### src/rtl/uart_pkg.sv
// Shared UART definitions: receiver FSM states, bit-timing helper and frame width.
package uart_pkg;

    localparam int DATA_BITS = 8;

    typedef enum logic [2:0] {
        IDLE  = 3'd0,
        START = 3'd1,
        DATA  = 3'd2,
        STOP  = 3'd3,
        BREAK = 3'd4
    } uart_state_t;

    function automatic int clksPerBit(input int clkFreq, input int baud);
        return clkFreq / baud;
    endfunction

endpackage

### src/rtl/uart_rx_sync_2ff.sv
// Two-flop synchronizer for an asynchronous single-bit input; reset value is selectable
// so idle-high serial lines do not look like a start bit coming out of reset.
module sync_2ff #(
    parameter logic RESET_VAL = 1'b1
) (
    input  logic clk,
    input  logic resetN,
    input  logic d,
    output logic q
);

    logic meta;

    always_ff @(posedge clk or negedge resetN) begin
        if (!resetN) begin
            meta <= RESET_VAL;
            q    <= RESET_VAL;
        end else begin
            meta <= d;
            q    <= meta;
        end
    end

endmodule

### src/rtl/uart_rx.sv
// 8N1 UART receiver with oversampled bit-centre sampling, level byteReady and stop-bit error pulse.
// Optional 2-of-3 majority bit decision when UART_RX_MAJORITY_EN is defined.
module uart_rx
    import uart_pkg::*;
#(
    parameter int CLK_FREQ = 27000000,
    parameter int BAUD     = 115200
) (
    input  logic       clk,
    input  logic       resetN,
    input  logic       uartRx,
    output logic       byteReady,
    output logic [7:0] dataOut,
    output logic       frameError
);

    localparam int CLKS_PER_BIT = clksPerBit(CLK_FREQ, BAUD);

`ifdef UART_RX_MAJORITY_EN
    localparam int MAJ_DELAY = 1;
`else
    localparam int MAJ_DELAY = 0;
`endif

    // The majority vote needs the sample after the centre, so every decision moves one
    // cycle later; only the start check needs the shift, later bits keep CLKS_PER_BIT spacing.
    localparam logic [15:0] START_PT = 16'(CLKS_PER_BIT / 2 - 1 + MAJ_DELAY);
    localparam logic [15:0] BIT_PT   = 16'(CLKS_PER_BIT - 1);
    localparam logic [2:0]  LAST_BIT = 3'(DATA_BITS - 1);

    if (CLKS_PER_BIT < 8) begin : g_cpb_check
        $error("uart_rx: CLKS_PER_BIT must be at least 8");
    end

    uart_state_t state, state_next;
    logic [15:0] cnt, cnt_next;
    logic [2:0]  bit_idx, bit_idx_next;
    logic [7:0]  shift, shift_next;
    logic [7:0]  data_next;
    logic        ready_next;
    logic        ferr_next;
    logic        rx_s;
    logic        bit_val;

    sync_2ff #(.RESET_VAL(1'b1)) u_sync (
        .clk    (clk),
        .resetN (resetN),
        .d      (uartRx),
        .q      (rx_s)
    );

`ifdef UART_RX_MAJORITY_EN
    logic rx_d1, rx_d2;

    always_ff @(posedge clk or negedge resetN) begin
        if (!resetN) begin
            rx_d1 <= 1'b1;
            rx_d2 <= 1'b1;
        end else begin
            rx_d1 <= rx_s;
            rx_d2 <= rx_d1;
        end
    end

    assign bit_val = (rx_d2 & rx_d1) | (rx_d2 & rx_s) | (rx_d1 & rx_s);
`else
    assign bit_val = rx_s;
`endif

    always_ff @(posedge clk or negedge resetN) begin
        if (!resetN) begin
            state      <= IDLE;
            cnt        <= '0;
            bit_idx    <= '0;
            shift      <= '0;
            dataOut    <= '0;
            byteReady  <= 1'b0;
            frameError <= 1'b0;
        end else begin
            state      <= state_next;
            cnt        <= cnt_next;
            bit_idx    <= bit_idx_next;
            shift      <= shift_next;
            dataOut    <= data_next;
            byteReady  <= ready_next;
            frameError <= ferr_next;
        end
    end

    always_comb begin
        state_next   = state;
        cnt_next     = cnt + 16'd1;
        bit_idx_next = bit_idx;
        shift_next   = shift;
        data_next    = dataOut;
        ready_next   = byteReady;
        ferr_next    = 1'b0;

        case (state)
            IDLE: begin
                if (!rx_s) state_next = START;
            end
            START: begin
                if (cnt == START_PT) begin
                    if (!bit_val) begin
                        state_next   = DATA;
                        bit_idx_next = '0;
                        ready_next   = 1'b0;
                    end else begin
                        state_next = IDLE;
                    end
                end
            end
            DATA: begin
                if (cnt == BIT_PT) begin
                    shift_next   = {bit_val, shift[7:1]};
                    bit_idx_next = bit_idx + 3'd1;
                    cnt_next     = '0;
                    if (bit_idx == LAST_BIT) state_next = STOP;
                end
            end
            STOP: begin
                if (cnt == BIT_PT) begin
                    if (bit_val) begin
                        data_next  = shift;
                        ready_next = 1'b1;
                        state_next = IDLE;
                    end else begin
                        ferr_next  = 1'b1;
                        state_next = BREAK;
                    end
                end
            end
            BREAK: begin
                // Wait out a held-low line so a break produces only one error pulse.
                if (rx_s) state_next = IDLE;
            end
            default: state_next = IDLE;
        endcase

        if (state_next != state) cnt_next = '0;
    end

endmodule

### config.mk
export PLATFORM = asap7
export DESIGN_NAME = uart_rx
export DESIGN_NICKNAME = d
export VERILOG_FILES = /design/src/rtl/uart_pkg.sv /design/src/rtl/uart_rx_sync_2ff.sv /design/src/rtl/uart_rx.sv
export SDC_FILE = /design/constraint.sdc
export NUM_CORES = 1
export LEC_CHECK = 0
export BUFFER_PORTS_ARGS = -buffer_cell BUFx2_ASAP7_75t_R
export CORE_MARGIN = 0.75
export CORE_UTILIZATION = 25
export CORNER = WC
export CTS_BUF_LIST = BUFx16f_ASAP7_75t_R
export DETAILED_ROUTE_END_ITERATION = 6
export PLACE_DENSITY = 0.51
export SLEW_MARGIN = 15
export SYNTH_ARGS = -nofsm -noshare
export SYNTH_HDL_FRONTEND = slang
export SYNTH_HIERARCHICAL = 1
export SYNTH_MINIMUM_KEEP_SIZE = 0
export SYNTH_SLANG_ARGS = --single-unit
### constraint.sdc
# times in ps, capacitances in fF
create_clock -name clk -period 1245 [get_ports clk]
set_clock_uncertainty 20 [all_clocks]
set_input_delay 62.25 -clock clk [delete_from_list [all_inputs] [get_ports clk]]
set_output_delay 62.25 -clock clk [all_outputs]
set_load 10 [all_outputs]
### asap7_excerpts/config.mk
# Some lines of asap7/config.mk
# A value set with ?= is a default, which the design's own settings replace.
export DONT_USE_CELLS          = *x1p*_ASAP7* *xp*_ASAP7*
export DONT_USE_CELLS          += SDF* ICG*
export PLACE_DENSITY ?= 0.60
export MIN_ROUTING_LAYER       ?= M2
export MIN_CLK_ROUTING_LAYER   ?= M4
export MAX_ROUTING_LAYER       ?= M7
### asap7_excerpts/tech.lef
# Some lines of asap7/lef/asap7_tech_1x_201209.lef
LAYER M2
  TYPE ROUTING ;
  DIRECTION HORIZONTAL ;
  WIDTH 0.018 ;
  PITCH 0.045 0.036 ;
END M2
LAYER M3
  TYPE ROUTING ;
  DIRECTION VERTICAL ;
  PITCH 0.036 ;
  WIDTH 0.018 ;
END M3
LAYER M4
  TYPE ROUTING ;
  DIRECTION HORIZONTAL ;
  PITCH 0.048 ;
  WIDTH 0.024 ;
END M4
LAYER M5
  TYPE ROUTING ;
  DIRECTION VERTICAL ;
  PITCH 0.048 ;
  WIDTH 0.024 ;
END M5
LAYER M6
  TYPE ROUTING ;
  DIRECTION HORIZONTAL ;
  PITCH 0.064 ;
  WIDTH 0.032 ;
END M6
LAYER M7
  TYPE ROUTING ;
  DIRECTION VERTICAL ;
  PITCH 0.064 ;
  WIDTH 0.032 ;
  TYPE ROUTING ;
  DIRECTION VERTICAL ;
END M7
# Some lines of asap7/lef/asap7sc7p5t_28_R_1x_220121a.lef
SITE asap7sc7p5t
  CLASS CORE ;
  SIZE 0.054 BY 0.270 ;
END asap7sc7p5t
### asap7_excerpts/setRC.tcl
# Some lines of asap7/setRC.tcl
# kohm/um and fF/um, for estimates until the routed wires are extracted.
set_layer_rc -layer M2 -resistance 4.62311E-02 -capacitance 1.84542E-01
set_layer_rc -layer M3 -resistance 3.63251E-02 -capacitance 1.53955E-01
set_layer_rc -layer M4 -resistance 2.03083E-02 -capacitance 1.89434E-01
set_layer_rc -layer M5 -resistance 1.93005E-02 -capacitance 1.71593E-01
set_layer_rc -layer M6 -resistance 1.18619E-02 -capacitance 1.76146E-01
set_layer_rc -layer M7 -resistance 1.25311E-02 -capacitance 1.47030E-01
set_wire_rc -signal -resistance 3.23151E-02 -capacitance 1.73323E-01
set_wire_rc -clock -resistance 5.13971E-02 -capacitance 1.44549E-01
### asap7_excerpts/cells.lib
/* Parts of the Liberty data used for synthesis and timing (excerpt, values as in the source). It
   holds, for a selection of cell families, the type with the most instances after synthesis of run
   1. It also covers part of the worst setup path after layout of run 1. Delay tables are given for
   some arcs of that path. Where several tables fit an arc's edges, the slowest sets its delay;
   tables that set no delay on this path are left out. The other tables are samples, cut to their
   first index points. Units and nominal conditions, the same in each file, are given once.
   Everything else is left out. */
/* asap7/lib/NLDM/asap7sc7p5t_INVBUF_RVT_SS_nldm_220122.lib.gz */
library (asap7sc7p5t_INVBUF_RVT_SS_nldm_211120) {
  delay_model : table_lookup;
  capacitive_load_unit (1,ff);
  leakage_power_unit : "1pW";
  time_unit : "1ps";
  voltage_unit : "1V";
  nom_temperature : 100;
  nom_voltage : 0.63;
  operating_conditions (PVT_0P63V_100C) {
    process : 1;
    temperature : 100;
    voltage : 0.63;
  }
  cell (INVx1_ASAP7_75t_R) {
    area : 0.04374;
    leakage_power () {
      value : 707.158;
    }
    pin (Y) {
      direction : output;
      function : "!A";
    }
    pin (A) {
      direction : input;
      capacitance : 0.578766;
      rise_capacitance : 0.578766;
      fall_capacitance : 0.578112;
    }
  }
}
/* asap7/lib/NLDM/asap7sc7p5t_OA_RVT_SS_nldm_211120.lib.gz */
library (asap7sc7p5t_OA_RVT_SS_nldm_211120) {
  lu_table_template (delay_template_7x7_x1) {
    variable_1 : input_net_transition;
    variable_2 : total_output_net_capacitance;
  }
  cell (OA21x2_ASAP7_75t_R) {
    area : 0.10206;
    pin (Y) {
      direction : output;
      function : "(A1 * B) + (A2 * B)";
      timing () {
        related_pin : "B";
        timing_sense : positive_unate;
        timing_type : combinational;
        when : "(A1 * !A2)";
        cell_fall (delay_template_7x7_x1) {
          index_1 ("5, 10, 20, 40, 80, 160, 320");
          index_2 ("1.44, 2.88, 5.76, 11.52, 23.04, 46.08, 92.16");
          values ( \
            "24.9467, 29.4352, 37.1554, 51.5044, 79.5731, 135.442, 246.97", \
            "26.643, 31.1295, 38.8608, 53.213, 81.2857, 137.155, 248.69", \
            "30.3804, 34.8714, 42.6134, 56.975, 85.0518, 140.928, 252.465", \
            "37.3183, 41.8519, 49.6834, 63.9772, 92.1073, 147.991, 259.507", \
            "47.5286, 52.336, 60.3197, 74.8555, 102.922, 158.789, 270.358", \
            "60.8769, 66.2162, 74.7021, 89.465, 117.649, 173.489, 284.991", \
            "77.9815, 84.0129, 93.2655, 108.562, 136.915, 192.841, 304.463" \
          );
        }
      }
    }
    pin (A1) {
      direction : input;
      capacitance : 0.513005;
      rise_capacitance : 0.508331;
      fall_capacitance : 0.513005;
    }
    pin (A2) {
      direction : input;
      capacitance : 0.542924;
      rise_capacitance : 0.542924;
      fall_capacitance : 0.542145;
    }
    pin (B) {
      direction : input;
      capacitance : 0.531608;
      rise_capacitance : 0.531608;
      fall_capacitance : 0.525547;
    }
  }
}
/* asap7/lib/NLDM/asap7sc7p5t_SEQ_RVT_SS_nldm_220123.lib */
library (asap7sc7p5t_SEQ_RVT_SS_nldm_220123) {
  power_lut_template (passive_power_template_7x1) {
    variable_1 : input_transition_time;
  }
  cell (DFFASRHQNx1_ASAP7_75t_R) {
    area : 0.37908;
    leakage_power () {
      value : 4004.39;
    }
    pin (QN) {
      direction : output;
      function : "IQN";
    }
    pin (CLK) {
      direction : input;
      capacitance : 0.433982;
      rise_capacitance : 0.433982;
      fall_capacitance : 0.433396;
      internal_power () {
        when : "(!D * !RESETN * !SETN * !QN)";
        rise_power (passive_power_template_7x1) {
          index_1 ("5, 10, 20");
          values ( \
            "0.212268, 0.210696, 0.208206" \
          );
        }
      }
    }
    pin (D) {
      direction : input;
      capacitance : 0.527811;
      rise_capacitance : 0.527811;
      fall_capacitance : 0.521693;
    }
    pin (RESETN) {
      direction : input;
      capacitance : 0.704025;
      rise_capacitance : 0.704025;
      fall_capacitance : 0.701066;
    }
    pin (SETN) {
      direction : input;
      capacitance : 1.02641;
      rise_capacitance : 1.02641;
      fall_capacitance : 1.0259;
    }
    ff (IQN,IQNN) {
      clear : "!SETN";
      clocked_on : "CLK";
      next_state : "!D";
      preset : "!RESETN";
    }
  }
}
/* asap7/lib/NLDM/asap7sc7p5t_SIMPLE_RVT_SS_nldm_211120.lib.gz */
library (asap7sc7p5t_SIMPLE_RVT_SS_nldm_211120) {
  lu_table_template (delay_template_7x7_x1) {
    variable_1 : input_net_transition;
    variable_2 : total_output_net_capacitance;
  }
  power_lut_template (power_template_7x7_x1) {
    variable_1 : input_transition_time;
    variable_2 : total_output_net_capacitance;
  }
  cell (NAND2x1_ASAP7_75t_R) {
    area : 0.08748;
    leakage_power () {
      value : 1019.9;
    }
    pin (Y) {
      direction : output;
      function : "(!A) + (!B)";
      internal_power () {
        related_pin : "B";
        rise_power (power_template_7x7_x1) {
          index_1 ("5, 10, 20");
          index_2 ("0.72, 1.44");
          values ( \
            "0.154834, 0.159677", \
            "0.148475, 0.154539", \
            "0.143537, 0.146808" \
          );
        }
      }
    }
    pin (A) {
      direction : input;
      capacitance : 0.924899;
      rise_capacitance : 0.924899;
      fall_capacitance : 0.89242;
    }
    pin (B) {
      direction : input;
      capacitance : 0.924444;
      rise_capacitance : 0.924352;
      fall_capacitance : 0.924444;
    }
  }
  cell (OR3x1_ASAP7_75t_R) {
    area : 0.08748;
    pin (Y) {
      direction : output;
      function : "(A) + (B) + (C)";
      timing () {
        related_pin : "B";
        timing_sense : positive_unate;
        timing_type : combinational;
        cell_fall (delay_template_7x7_x1) {
          index_1 ("5, 10, 20, 40, 80, 160, 320");
          index_2 ("0.72, 1.44, 2.88, 5.76, 11.52, 23.04, 46.08");
          values ( \
            "42.4077, 47.9222, 56.9502, 72.4398, 101.04, 156.972, 268.35", \
            "43.5176, 49.032, 58.0555, 73.559, 102.169, 158.074, 269.471", \
            "45.6194, 51.1394, 60.1678, 75.676, 104.29, 160.214, 271.598", \
            "49.9718, 55.5064, 64.4964, 80.0209, 108.62, 164.55, 275.939", \
            "57.4705, 63.2275, 72.5394, 88.192, 116.881, 172.776, 284.184", \
            "68.266, 74.3146, 83.9435, 100.062, 129.31, 185.488, 296.961", \
            "84.5039, 91.0734, 101.278, 117.925, 147.395, 203.894, 316.015" \
          );
        }
      }
    }
    pin (A) {
      direction : input;
      capacitance : 0.549179;
      rise_capacitance : 0.549179;
      fall_capacitance : 0.548439;
    }
    pin (B) {
      direction : input;
      capacitance : 0.510903;
      rise_capacitance : 0.504309;
      fall_capacitance : 0.510903;
    }
    pin (C) {
      direction : input;
      capacitance : 0.511424;
      rise_capacitance : 0.50249;
      fall_capacitance : 0.511424;
    }
  }
}
# Word level (Yosys, flattened, before mapping)
# Cells that the tools add are included.
# totals
ff_bits,42
output_inout_bits,10
word_cells,55
# op_classes
n_addsub,2
n_eq_ne,13
mux,24
reduce_logical,7
# op_table
cell,count
$mux 16,3
$mux 3,10
$add 16x1->16 const B,1
$eq 16x7->1 const B,1
$eq 16x8->1 const B,1
$pmux 3 s5,1
$ne 2x2->1 const B,4
$mux 1,7
$eq 3x2->1 const B,2
$eq 3x3->1 const B,2
$pmux 3 s2,1
$reduce_and 5->1,1
$reduce_and 4->1,1
$reduce_bool 2->1,2
$add 3x1->3 const B,1
$eq 3x1->1 const B,1
$logic_not 3->1,1
$ne 3x3->1,1
$reduce_and 3->1,1
$mux 2,1
$ne 2x1->1 const B,1
$pmux 1 s2,1
$reduce_and 2->1,1

# Depth between registers and ports, before layout
# Gate-level depths: netlist of run 1.
# logic_depth
depth_word,6
depth_mapped,8
mapped_depth_nobuf,6

# Cells and area by module
# Netlist of run 1, hierarchy kept.
# by_module_without_submodules
mod,instances,cells_per_inst,area_each_um2,seq_area_each_um2
uart_rx,1,194,29.233,15.163
sync_2ff,1,5,0.948,0.758

# Worst setup path after synthesis of run 1
# No wires, ideal clock.
# synth_path
path_kind,register to register
startpoint,register cnt[5]
endpoint,register cnt[6]
setup_ps,10.6
t_arrival_ps,516.5
required_time_ps,1214.4
path_slack_ps,698.0
path_stages_with_launch,8
n_path_buf,1
period_less_slack_ps,547.0
path_cell_list,DFFASRHQNx1 -> OR3x1 -> OR4x1 -> OR5x1 -> OA21x2 -> OA211x2 -> OA211x2 -> BUFx6f
# synth_between
elab_chain_cells,5
elab_cells_between_ends,11
cone_classes,1 x add/sub; 3 x eq/ne; 7 x mux
# synth_rtl
item,line_no,text
from (decl),uart_rx.sv:36,"logic [15:0] cnt, cnt_next;"
from (signal assigned),uart_rx.sv:81,cnt <= cnt_next;
branches (longest 4 deep; another with $add 16x1->16),n/a,
$mux 16 *,uart_rx.sv:141,if (state_next != state) cnt_next = '0;
named net cnt_next[6],uart_rx.sv:36,
# Mark *: on every way through the listed nets, which the timed path passes.
# A chain may end at the register's enable or synchronous reset.

# Worst setup path after layout of run 1
# layout_path
startpoint,register cnt[5]
endpoint,register cnt[6]
# layout_between
elab_chain_cells,5
elab_cells_between_ends,11
cone_classes,1 x add/sub; 3 x eq/ne; 7 x mux
# layout_rtl
item,line_no
branches (longest 4 deep; another with $add 16x1->16),n/a
$mux 16 *,uart_rx.sv:141
# Mark *: on every way between the ends.

# Use of the excerpt's cells after synthesis of run 1
# synth_cells_by_type
lib_cell,count,total_area_um2
DFFASRHQNx1,42,15.921
INVx1,21,0.919
NAND2x1,20,1.750
OR3x1,17,1.487
OA21x2,13,1.327
other types (21),86,8.777
all cells,199,30.181

# Cell delays on the worst setup path of the routed design of run 1
# With extracted wires. A load is pins plus wire; the timer also models wire resistance, so a delay can differ from the table's value at that load.
# layout_launch
path_kind,register to register
launch_clock_arrival_ps,56.5
# layout_path_arcs
lib_cell,pins,edges,wire_delay_in_ps,input_slew_ps,fanout,output_load_fF,cell_delay_ps,t_out_ps
DFFASRHQNx1,CLK -> QN,rise -> fall,0.0,17.2,5,3.55,113.1,169.6
OR3x1,B -> Y,fall -> fall,0.2,67.7,3,2.23,65.8,235.7
OR4x1,C -> Y,fall -> fall,0.2,35.6,3,1.73,69.7,305.6
OR5x1,E -> Y,fall -> fall,0.1,34.1,4,3.42,97.4,403.0
OA21x2,B -> Y,fall -> fall,0.1,56.0,1,0.48,38.3,441.4
OA211x2,B -> Y,fall -> fall,0.0,13.0,16,9.81,82.2,523.7
OA211x2,B -> Y,fall -> fall,1.4,69.7,1,0.64,72.5,597.6
# layout_path_end
t_arrival_ps,597.7
required_time_ps,1273.6
path_slack_ps,676.0

==> run_results.csv, run 1 <==
group,metric,value,unit
status,status,"completed",
grt,grt_pass1_wl,793,µm
min_path,hp-class,"input port to asynchronous set/reset pin",
die,pin_count,13,
logic_synthesis,ys_seq_elements,42,
grt,grt_max_degree,34,
setup_path,path_delay_family,"simple AND/OR/NAND/NOR gates",
clock_network,insertion_delay,57,ps
grt,grt_overflow,0,
die,rows,40,
setup_path,crit_arrival,598,ps
logic_synthesis,synth_area,30.18,µm²
route,firstDrtPassIters,2,
sta,max_freq,1757,MHz
placed_design,portBuffers,12,
pwr,vdd_drop_max,0.0007069,V
die,initial_utilization,25.49,%
logic_synthesis,postSynthCellCount,199,
setup_path,crit_required,1274,ps
sta,fin_setup_tns,0,ps
logic_synthesis,ys_warn_count,33,
route,via_per_inst,5.497,
clock_network,cts_hold_buf,2,
sta,max_slew_margin,27.93,%
clock_network,htreeDepth,2,
die,dieArea,155.9,µm²
setup_path,max_stage_delay,113,ps
sta,maxSlewViolCount,0,
setup_path,cp_common_cell,"OA211x2",
route,post_drt_wl_per_cell,1.399,µm
clock_network,tritoncts,"built",
placed_design,hpwl,329.7,µm
route,num_vias,1847,
die,core,118.4,µm²
grt,grt_pass1_vias,1688,
finish,drive_above_1_share,23.44,%
logic_synthesis,yosys.cell_types.count,26,
sta,tightest_slew,230.6,ps
setup_path,r2r_start,"cnt[5]",
setup_path,crit_start,"cnt[5]",
clock_network,cts_inserted_buffers,5,
setup_path,path_class,"flop to flop",
route,drcViolationCount,0,
placed_design,place_congestion,0.5037,
pwr,leakage,403.6,nW
finish,fin_util,31.03,%
setup_path,reg2reg_slack,676,ps
setup_path,reg2reg_to,"cnt[6]",
clock_network,postCtsResizedCells,0,
logic_synthesis,postSynthAreaPerCell,0.1517,µm²
sta,setup_viol_count_final,0,
sta,fin_crit,569.0,ps
sta,hold_viol,0,
finish,area.growth.synth_to_final,21.74,%
clock_network,cts.sink_count,42,
clock_network,cts_setup_buffers,0,
finish,insertedDiodeCount,0,
route,first_iter_violations,35,
pwr,p_per_area,1556,nW/µm²
sta,period_share,45.71,%
finish,nets,258,
setup_path,cp_slowest_cell,"DFFASRHQNx1",
job,drv_cap,0,
setup_path,cp_cell_sequence,"OR3x1, OR4x1, OR5x1, OA21x2, OA211x2, OA211x2",
sta,grt_setup_unrepaired,"no",
die,die_y,12.49,µm
clock_network,cts_root_buf,"BUFx16f",
setup_path,critPathMaxFanout,16,
logic_synthesis,synth.yosys.seq_area_share,52.75,%
clock_network,clock_path_buffers,2,
route,wirelength,470,µm
setup_path,cp.depth,6,
setup_path,reg2reg_depth,6,
route,ant_nets,0,
die,dieWidth,12.49,µm
setup_path,start_kind,"flop",
setup_path,crit_buf_inv,0,
setup_path,cp-endpoint,"cnt[6]",
clock_network,clkTransAtPathRegs,17,ps
finish,final_cell_mix,"DFFASRHQNx1, TIEHIx1, INVx1, NAND2x1, AND3x1",
grt,grt_util_all_layers,4.016,%
setup_path,cp-end-kind,"flop",
## worst register-to-register path: stages, from the launching register on
cell	delay (ps)
DFFASRHQNx1	113
OR3x1	66
OR4x1	70
OR5x1	97
OA21x2	38
OA211x2	82
OA211x2	74
## worst min path at each step
stage	end	slack, ps	cells after the start
3_5_place_dp	u_sync/meta	50	1
2_1_floorplan	u_sync/meta	-0.6	0
5_1_grt	bit_idx[0]	10	2
4_1_cts	dataOut[1]	11	2
6_report	bit_idx[1]	10	2
3_3_place_gp	u_sync/meta	49	1
## flip-flops by register name, indices dropped and copies added, names as in the netlist
name and flops:
shift 8, dataOut 8, bit_idx 3, cnt 16
u_sync/meta 1, byteReady 1, u_sync/q 1, state 3
frameError 1
## kinds of logic (layout without fill, tap and decap cells)
family	count (synthesis)	in the layout	share of synthesized area [%]
AO/OA/AOI/OAI	38	38	14.11
XOR/XNOR	5	5	2.657
other	2	42	0.2899
AND/OR/NAND/NOR	83	83	24.93
flip-flops	42	42	52.75
buffers and inverters	29	46	5.266
## where the power goes
group / leakage, nW / switching [mW] / internal [mW] / total (mW)
clock network: 40.7 / 0.0141 / 0.0229 / 0.0370
registers: 80.7 / 0.0000529 / 0.0181 / 0.0183
logic: 282 / 0.00143 / 0.000188 / 0.00190
## through the flow
stage               cell area [µm²]  hold slack (ps)  power (mW)  setup WS [ps]  std cells
finish                        36.74            9.775     0.05717          676.0        336
global route                  36.74            10.21     0.05919          657.7        336
CTS                           36.74            10.57     0.05790          676.0        336
detailed placement            34.69            49.54     0.02045          676.5        326
global placement              34.69            49.26     0.02044          682.1        326
floorplan                     31.93          -0.5924     0.01967          698.0        239
## per-layer routing
layer  part of all wire [%]  track usage (%)  vias to the layer above  wire length (µm)
M3                       50            7.695                       46               234
M7                        0                0                        -                 0
M2                       43            9.730                     1052               203
M1                        -                -                      738                 -
M4                      5.3            1.336                       11                25
M6                        0                0                        0                 0
M5                      1.3           0.9214                        0                 6
## synthesized netlist by cell type, drive strengths merged
| cell | n | area (µm²) |
|---|---|---|
| OA21 | 13 | 1.327 |
| DFFASRHQN | 42 | 15.92 |
| OR3 | 17 | 1.487 |
| XNOR2 | 1 | 0.1604 |
| NOR2 | 2 | 0.1750 |
| AOI21 | 8 | 0.9331 |
| AND4 | 2 | 0.2041 |
| OR2 | 4 | 0.3499 |
| INV | 23 | 1.064 |
| AND2 | 9 | 0.7873 |
| OR5 | 1 | 0.1166 |
| OA31 | 1 | 0.2187 |
| OR4 | 7 | 0.7144 |
| AO21 | 3 | 0.2624 |
| OAI21 | 10 | 1.166 |
| NAND2 | 20 | 1.750 |
| NOR3 | 1 | 0.1604 |
| OA211 | 3 | 0.3499 |
| AND5 | 1 | 0.1166 |
| BUF | 6 | 0.5249 |
| TIEHI | 2 | 0.08748 |
| AND3 | 19 | 1.662 |
| XOR2 | 4 | 0.6415 |
## area by class of cell
cell class	instances	area, µm²
multi-input cells	126	12.58
clock inverters	3	0.3062
well taps	80	2.333
repair buffers	15	1.094
inverters	23	1.064
fillers	547	81.65
tie cells	42	1.837
flip-flops and latches	42	15.92
clock buffers	5	1.604
(Power assumes the default switching activity.)
==> inputs of run 2 (changes only) <==
- clock period: 1245 -> 590 ps (I/O delays scaled with it)
==> run 2 against run 1 <==
Critical endpoint unchanged. Die area is the same. Via count grew 2.1%. Critical path type unchanged. Setup slack lost 630 ps. Clock power grew 99%. Critical path depth is the same. First-iteration DRC count grew 14%. Hold slack lost 2.2 ps.
==> run_results.csv, run 2 (synthesis results as in run 1) <==
group,metric,value,unit
route,ant_nets,0,
sta,grt_setup_unrepaired,"no",
die,pin_count,13,
sta,max_slew_margin,46.01,%
setup_path,path_delay_family,"simple AND/OR/NAND/NOR gates",
clock_network,cts_root_buf,"BUFx16f",
finish,fin_util,31.51,%
sta,tightest_slew,172.8,ps
sta,maxSlewViolCount,0,
pwr,leakage,418.2,nW
placed_design,hpwl,338.3,µm
clock_network,postCtsResizedCells,0,
route,via_per_inst,5.467,
route,wirelength,471,µm
route,post_drt_wl_per_cell,1.365,µm
clock_network,cts_inserted_buffers,5,
clock_network,clock_path_buffers,2,
setup_path,cp-end-kind,"flop",
grt,grt_overflow,0,
route,num_vias,1886,
finish,nets,267,
setup_path,reg2reg_to,"cnt[6]",
placed_design,placed_cell_area,35.28,µm²
setup_path,start_kind,"flop",
die,die_y,12.49,µm
finish,finalNonFillerCells,345,
setup_path,crit_required,617,ps
setup_path,crit_arrival,576,ps
setup_path,cp_cell_sequence,"OR3x1, OR4x1, OR5x1, OA21x2, OA211x2, OA211x2",
route,drcViolationCount,0,
grt,grt_util_all_layers,4.023,%
setup_path,critPathMaxFanout,16,
setup_path,crit_start,"cnt[6]",
setup_path,r2r_start,"cnt[6]",
setup_path,path_class,"flop to flop",
die,dieWidth,12.49,µm
pwr,vdd_drop_max,0.001651,V
finish,final_cell_mix,"DFFASRHQNx1, TIEHIx1, BUFx2, INVx1, NAND2x1",
min_path,hp-class,"input port to asynchronous set/reset pin",
sta,fin_crit,548.1,ps
setup_path,crit_buf_inv,0,
finish,multi_input_area,12.58,µm²
finish,ff_latch_area,15.92,µm²
setup_path,reg2reg_depth,6,
finish,drive_above_1_share,26.04,%
pwr,p_total,115.9,µW
finish,largest_register_ffs,16,
finish,reg_top3,"cnt: 16 flops, dataOut: 8 flops, shift: 8 flops",
sta,period_share,92.90,%
clock_network,clkTransAtPathRegs,17,ps
sta,setup_viol_count_final,0,
placed_design,portBuffers,12,
clock_network,htreeDepth,2,
grt,grt_max_degree,26,
placed_design,place_congestion,0.5131,
finish,fillers,574,
finish,design_area,37.31,µm²
status,status,"completed",
clock_network,cts_setup_buffers,0,
sta,whs,7.552,ps
setup_path,max_stage_delay,108,ps
finish,insertedDiodeCount,0,
finish,top_register,"cnt",
grt,grt_pass1_vias,1793,
clock_network,insertion_delay,56,ps
pwr,p_per_area,3105,nW/µm²
setup_path,cp_common_cell,"OA211x2",
placed_design,post-place-ws,47.90,ps
placed_design,dp.cells,334,
job,drv_cap,0,
sta,max_freq,1824,MHz
die,rows,40,
die,core,118.4,µm²
die,dieArea,155.9,µm²
route,firstDrtPassIters,2,
clock_network,cts.sink_count,42,
finish,area.growth.synth_to_final,23.62,%
sta,hold_viol,0,
clock_network,tritoncts,"built",
sta,fin_setup_tns,0,ps
die,initial_utilization,25.49,%
setup_path,reg2reg_slack,42,ps
route,first_iter_violations,40,
setup_path,cp_slowest_cell,"DFFASRHQNx1",
sta,fin_ws,41.86,ps
grt,grt_pass1_wl,823,µm
## run 2: worst max-delay path by stage
| stage | slack, ps | endpoint | cells past startpoint |
|---|---|---|---|
| after floorplan | 43 | cnt[6] | 7 |
| after global placement | 55 | cnt[6] | 6 |
| after detailed placement | 48 | cnt[6] | 6 |
| after CTS | 47 | cnt[6] | 6 |
| after global routing | 30 | cnt[6] | 6 |
| final | 42 | cnt[6] | 6 |
## run 2: repair_timing
| item | in CTS | in global routing |
|---|---|---|
| setup endpoints to repair | 0 | 0 |
| endpoints found under the hold margin | 23 | 0 |
| hold buffers | 3 | 0 |
## run 2: layout make-up
| cell class | instances | share of cell area (%) |
|---|---|---|
| multi-input combinational | 126 | 33.72 |
| sequential | 42 | 42.67 |
| timing repair buffer | 24 | 4.728 |
| clock inverter | 3 | 0.5471 |
| tie | 42 | 4.924 |
| clock buffer | 5 | 4.299 |
| inverter | 23 | 2.853 |
| tap | 80 | 6.252 |
## run 2: per-layer routing
| layer | GRT usage [%] | wire [µm] | vias to the layer above |
|---|---|---|---|
| M1 | - | - | 756 |
| M2 | 9.471 | 204 | 1068 |
| M3 | 8.136 | 235 | 56 |
| M4 | 1.310 | 27 | 6 |
| M5 | 0.6775 | 4 | 0 |
| M6 | 0 | 0 | 0 |
| M7 | 0 | 0 | - |
## run 2: where the power goes
part           internal, mW  switching, mW  total, mW
logic              0.000466        0.00304    0.00381
clock network        0.0470         0.0265     0.0736
registers            0.0383       0.000114     0.0385
total                0.0858         0.0297      0.116
==> inputs of run 3 (changes only) <==
- BUFFER_PORTS_ARGS: -buffer_cell BUFx2_ASAP7_75t_R -> not set
- CELL_PAD_IN_SITES_DETAIL_PLACEMENT: not set -> 1
- CELL_PAD_IN_SITES_GLOBAL_PLACEMENT: not set -> 1
- DONT_BUFFER_PORTS: not set -> 1
- PLACE_DENSITY: 0.51 -> 0.55
- clock period: 590 -> 530 ps (I/O delays scaled with it)
==> run 3 against run 2 <==
Clock power increased by 12%. Register-to-register slack got worse by 20 ps. Combinational power increased by 20%. Via count increased by 2.3%. Fmax increased by 7.9%. Largest cell class unchanged.
==> run_results.csv, run 3 (synthesis results as in run 1) <==
group,metric,value,unit
clock_network,insertion_delay,57,ps
route,firstDrtPassIters,3,
min_path,hp-class,"input port to asynchronous set/reset pin",
setup_path,cp_cell_sequence,"OR3x1, OR4x1, OR5x1, OA21x2, OA211x2, BUFx6f, AND2x2",
grt,grt_max_degree,43,
route,via_per_inst,5.543,
sta,maxSlewViolCount,0,
sta,setup_viol_count_final,0,
sta,max_freq,1968,MHz
sta,period_share,95.87,%
route,wirelength,525,µm
setup_path,start_kind,"flop",
pwr,vdd_drop_max,0.002432,V
die,dieWidth,12.49,µm
sta,hold_viol,0,
clock_network,cts.sink_count,42,
clock_network,clock_path_buffers,2,
clock_network,clkTransAtPathRegs,16,ps
route,ant_nets,0,
route,post_drt_wl_per_cell,1.509,µm
placed_design,hpwl,370,µm
setup_path,cp_slowest_cell,"DFFASRHQNx1",
grt,grt_overflow,0,
setup_path,path_class,"flop to flop",
clock_network,cts_inserted_buffers,5,
finish,area.growth.synth_to_final,25.07,%
route,first_iter_violations,33,
setup_path,crit_required,558,ps
route,num_vias,1929,
die,die_y,12.49,µm
placed_design,place_congestion,0.5253,
clock_network,cts_setup_buffers,0,
setup_path,cp-end-kind,"flop",
pwr,p_comb_share,3.5,%
clock_network,htreeDepth,2,
finish,nets,270,
grt,grt_util_all_layers,4.441,%
clock_network,tritoncts,"built",
die,pin_count,13,
clock_network,cts_root_buf,"BUFx16f",
die,core,118.4,µm²
placed_design,dp.cells,334,
pwr,sw_frac_of_total,25.77,%
sta,grt_setup_unrepaired,"no",
die,dieArea,155.9,µm²
pwr,power.internal,95.86,µW
finish,final_cell_mix,"DFFASRHQNx1, TIEHIx1, BUFx2, INVx1, NAND2x1",
setup_path,path_delay_family,"simple AND/OR/NAND/NOR gates",
setup_path,critPathMaxFanout,10,
pwr,p_per_area,3436,nW/µm²
setup_path,max_stage_delay,92,ps
sta,fin_setup_tns,0,ps
sta,fin_ws,21.88,ps
route,drcViolationCount,0,
placed_design,portBuffers,0,
finish,largest_register_ffs,16,
pwr,netSwitchingPower,33.43,µW
sta,max_slew_margin,47.43,%
finish,top_register,"cnt",
grt,grt_pass1_wl,875,µm
pwr,pwr-share-clk,63.5,%
placed_design,post-place-ws,26.87,ps
setup_path,crit_buf_inv,1,
finish,drive_above_1_share,26.49,%
die,rows,40,
sta,fin_crit,508.1,ps
status,status,"completed",
finish,insertedDiodeCount,0,
finish,reg_top3,"cnt: 16 flops, dataOut: 8 flops, shift: 8 flops",
sta,tightest_slew,168.2,ps
grt,grt_pass1_vias,1919,
setup_path,crit_arrival,536,ps
pwr,seq_power_share,33.0,%
die,initial_utilization,25.49,%
finish,finalNonFillerCells,348,
job,drv_cap,0,
pwr,leakage,423.6,nW
[run 3: timing repair]
| action | CTS | global route |
|---|---|---|
| endpoints found under the setup margin | 0 | 0 |
| endpoints found under the hold margin | 43 | 0 |
| hold buffers | 6 | 0 |
[run 3: per-stage QoR]
step,hold WS [ps],instance area [µm²],util [%],power [mW]
floorplan,-36.34,31.93,-,0.04573
global placement,-28.69,35.36,29.86,0.04581
detailed placement,-28.23,35.36,29.86,0.04581
global route,4.614,37.75,31.88,0.1340
finish,3.745,37.75,31.88,0.1297
CTS,2.916,37.75,31.88,0.1313
[run 3: area by class of cell]
class,instances,area (µm²)
Tap cell,80,2.333
Inverter,23,1.064
Fill cell,661,80.64
Clock buffer,5,1.604
Sequential cell,42,15.92
Timing Repair Buffer,27,2.202
Clock inverter,3,0.2041
Multi-Input combinational cell,126,12.58
Tie cell,42,1.837
[run 3: worst paths after layout]
check | from | end | slack [ps] | depth (start not counted)
max in group asynchronous | resetN | u_sync/q | 426 | 3
min in group clk | uartRx | u_sync/meta | 4 | 3
min reg2reg | u_sync/meta | u_sync/q | 55 | 1
max reg2reg | cnt[6] | cnt[12] | 22 | 7
min | resetN | cnt[6] | 4 | 3
max | cnt[6] | cnt[12] | 22 | 7
[run 3: power groups by stage]
stage          sequential [mW]  combinational, mW  clock [mW]
3_5_place_dp            0.0436            0.00219           0
2_1_floorplan           0.0436            0.00211           0
6_report                0.0428            0.00456      0.0823
3_3_place_gp            0.0436            0.00220           0
4_1_cts                 0.0428            0.00457      0.0839
5_1_grt                 0.0428            0.00501      0.0862
[run 3: worst register-to-register path: stages, from the launching register on]
cell	delay [ps]
DFFASRHQNx1	92
OR3x1	63
OR4x1	66
OR5x1	76
OA21x2	33
OA211x2	73
BUFx6f	43
AND2x2	34
[run 3: metal layers]
layer | share of wire (%) | GRT usage (%) | vias to the layer above | wire length (µm)
M1 | - | - | 762 | -
M6 | 0 | 0 | 0 | 0
M3 | 50 | 9.058 | 42 | 264
M7 | 0 | 0 | - | 0
M2 | 44 | 10.07 | 1114 | 229
M5 | 1.5 | 1.111 | 0 | 8
M4 | 4.2 | 1.389 | 11 | 22
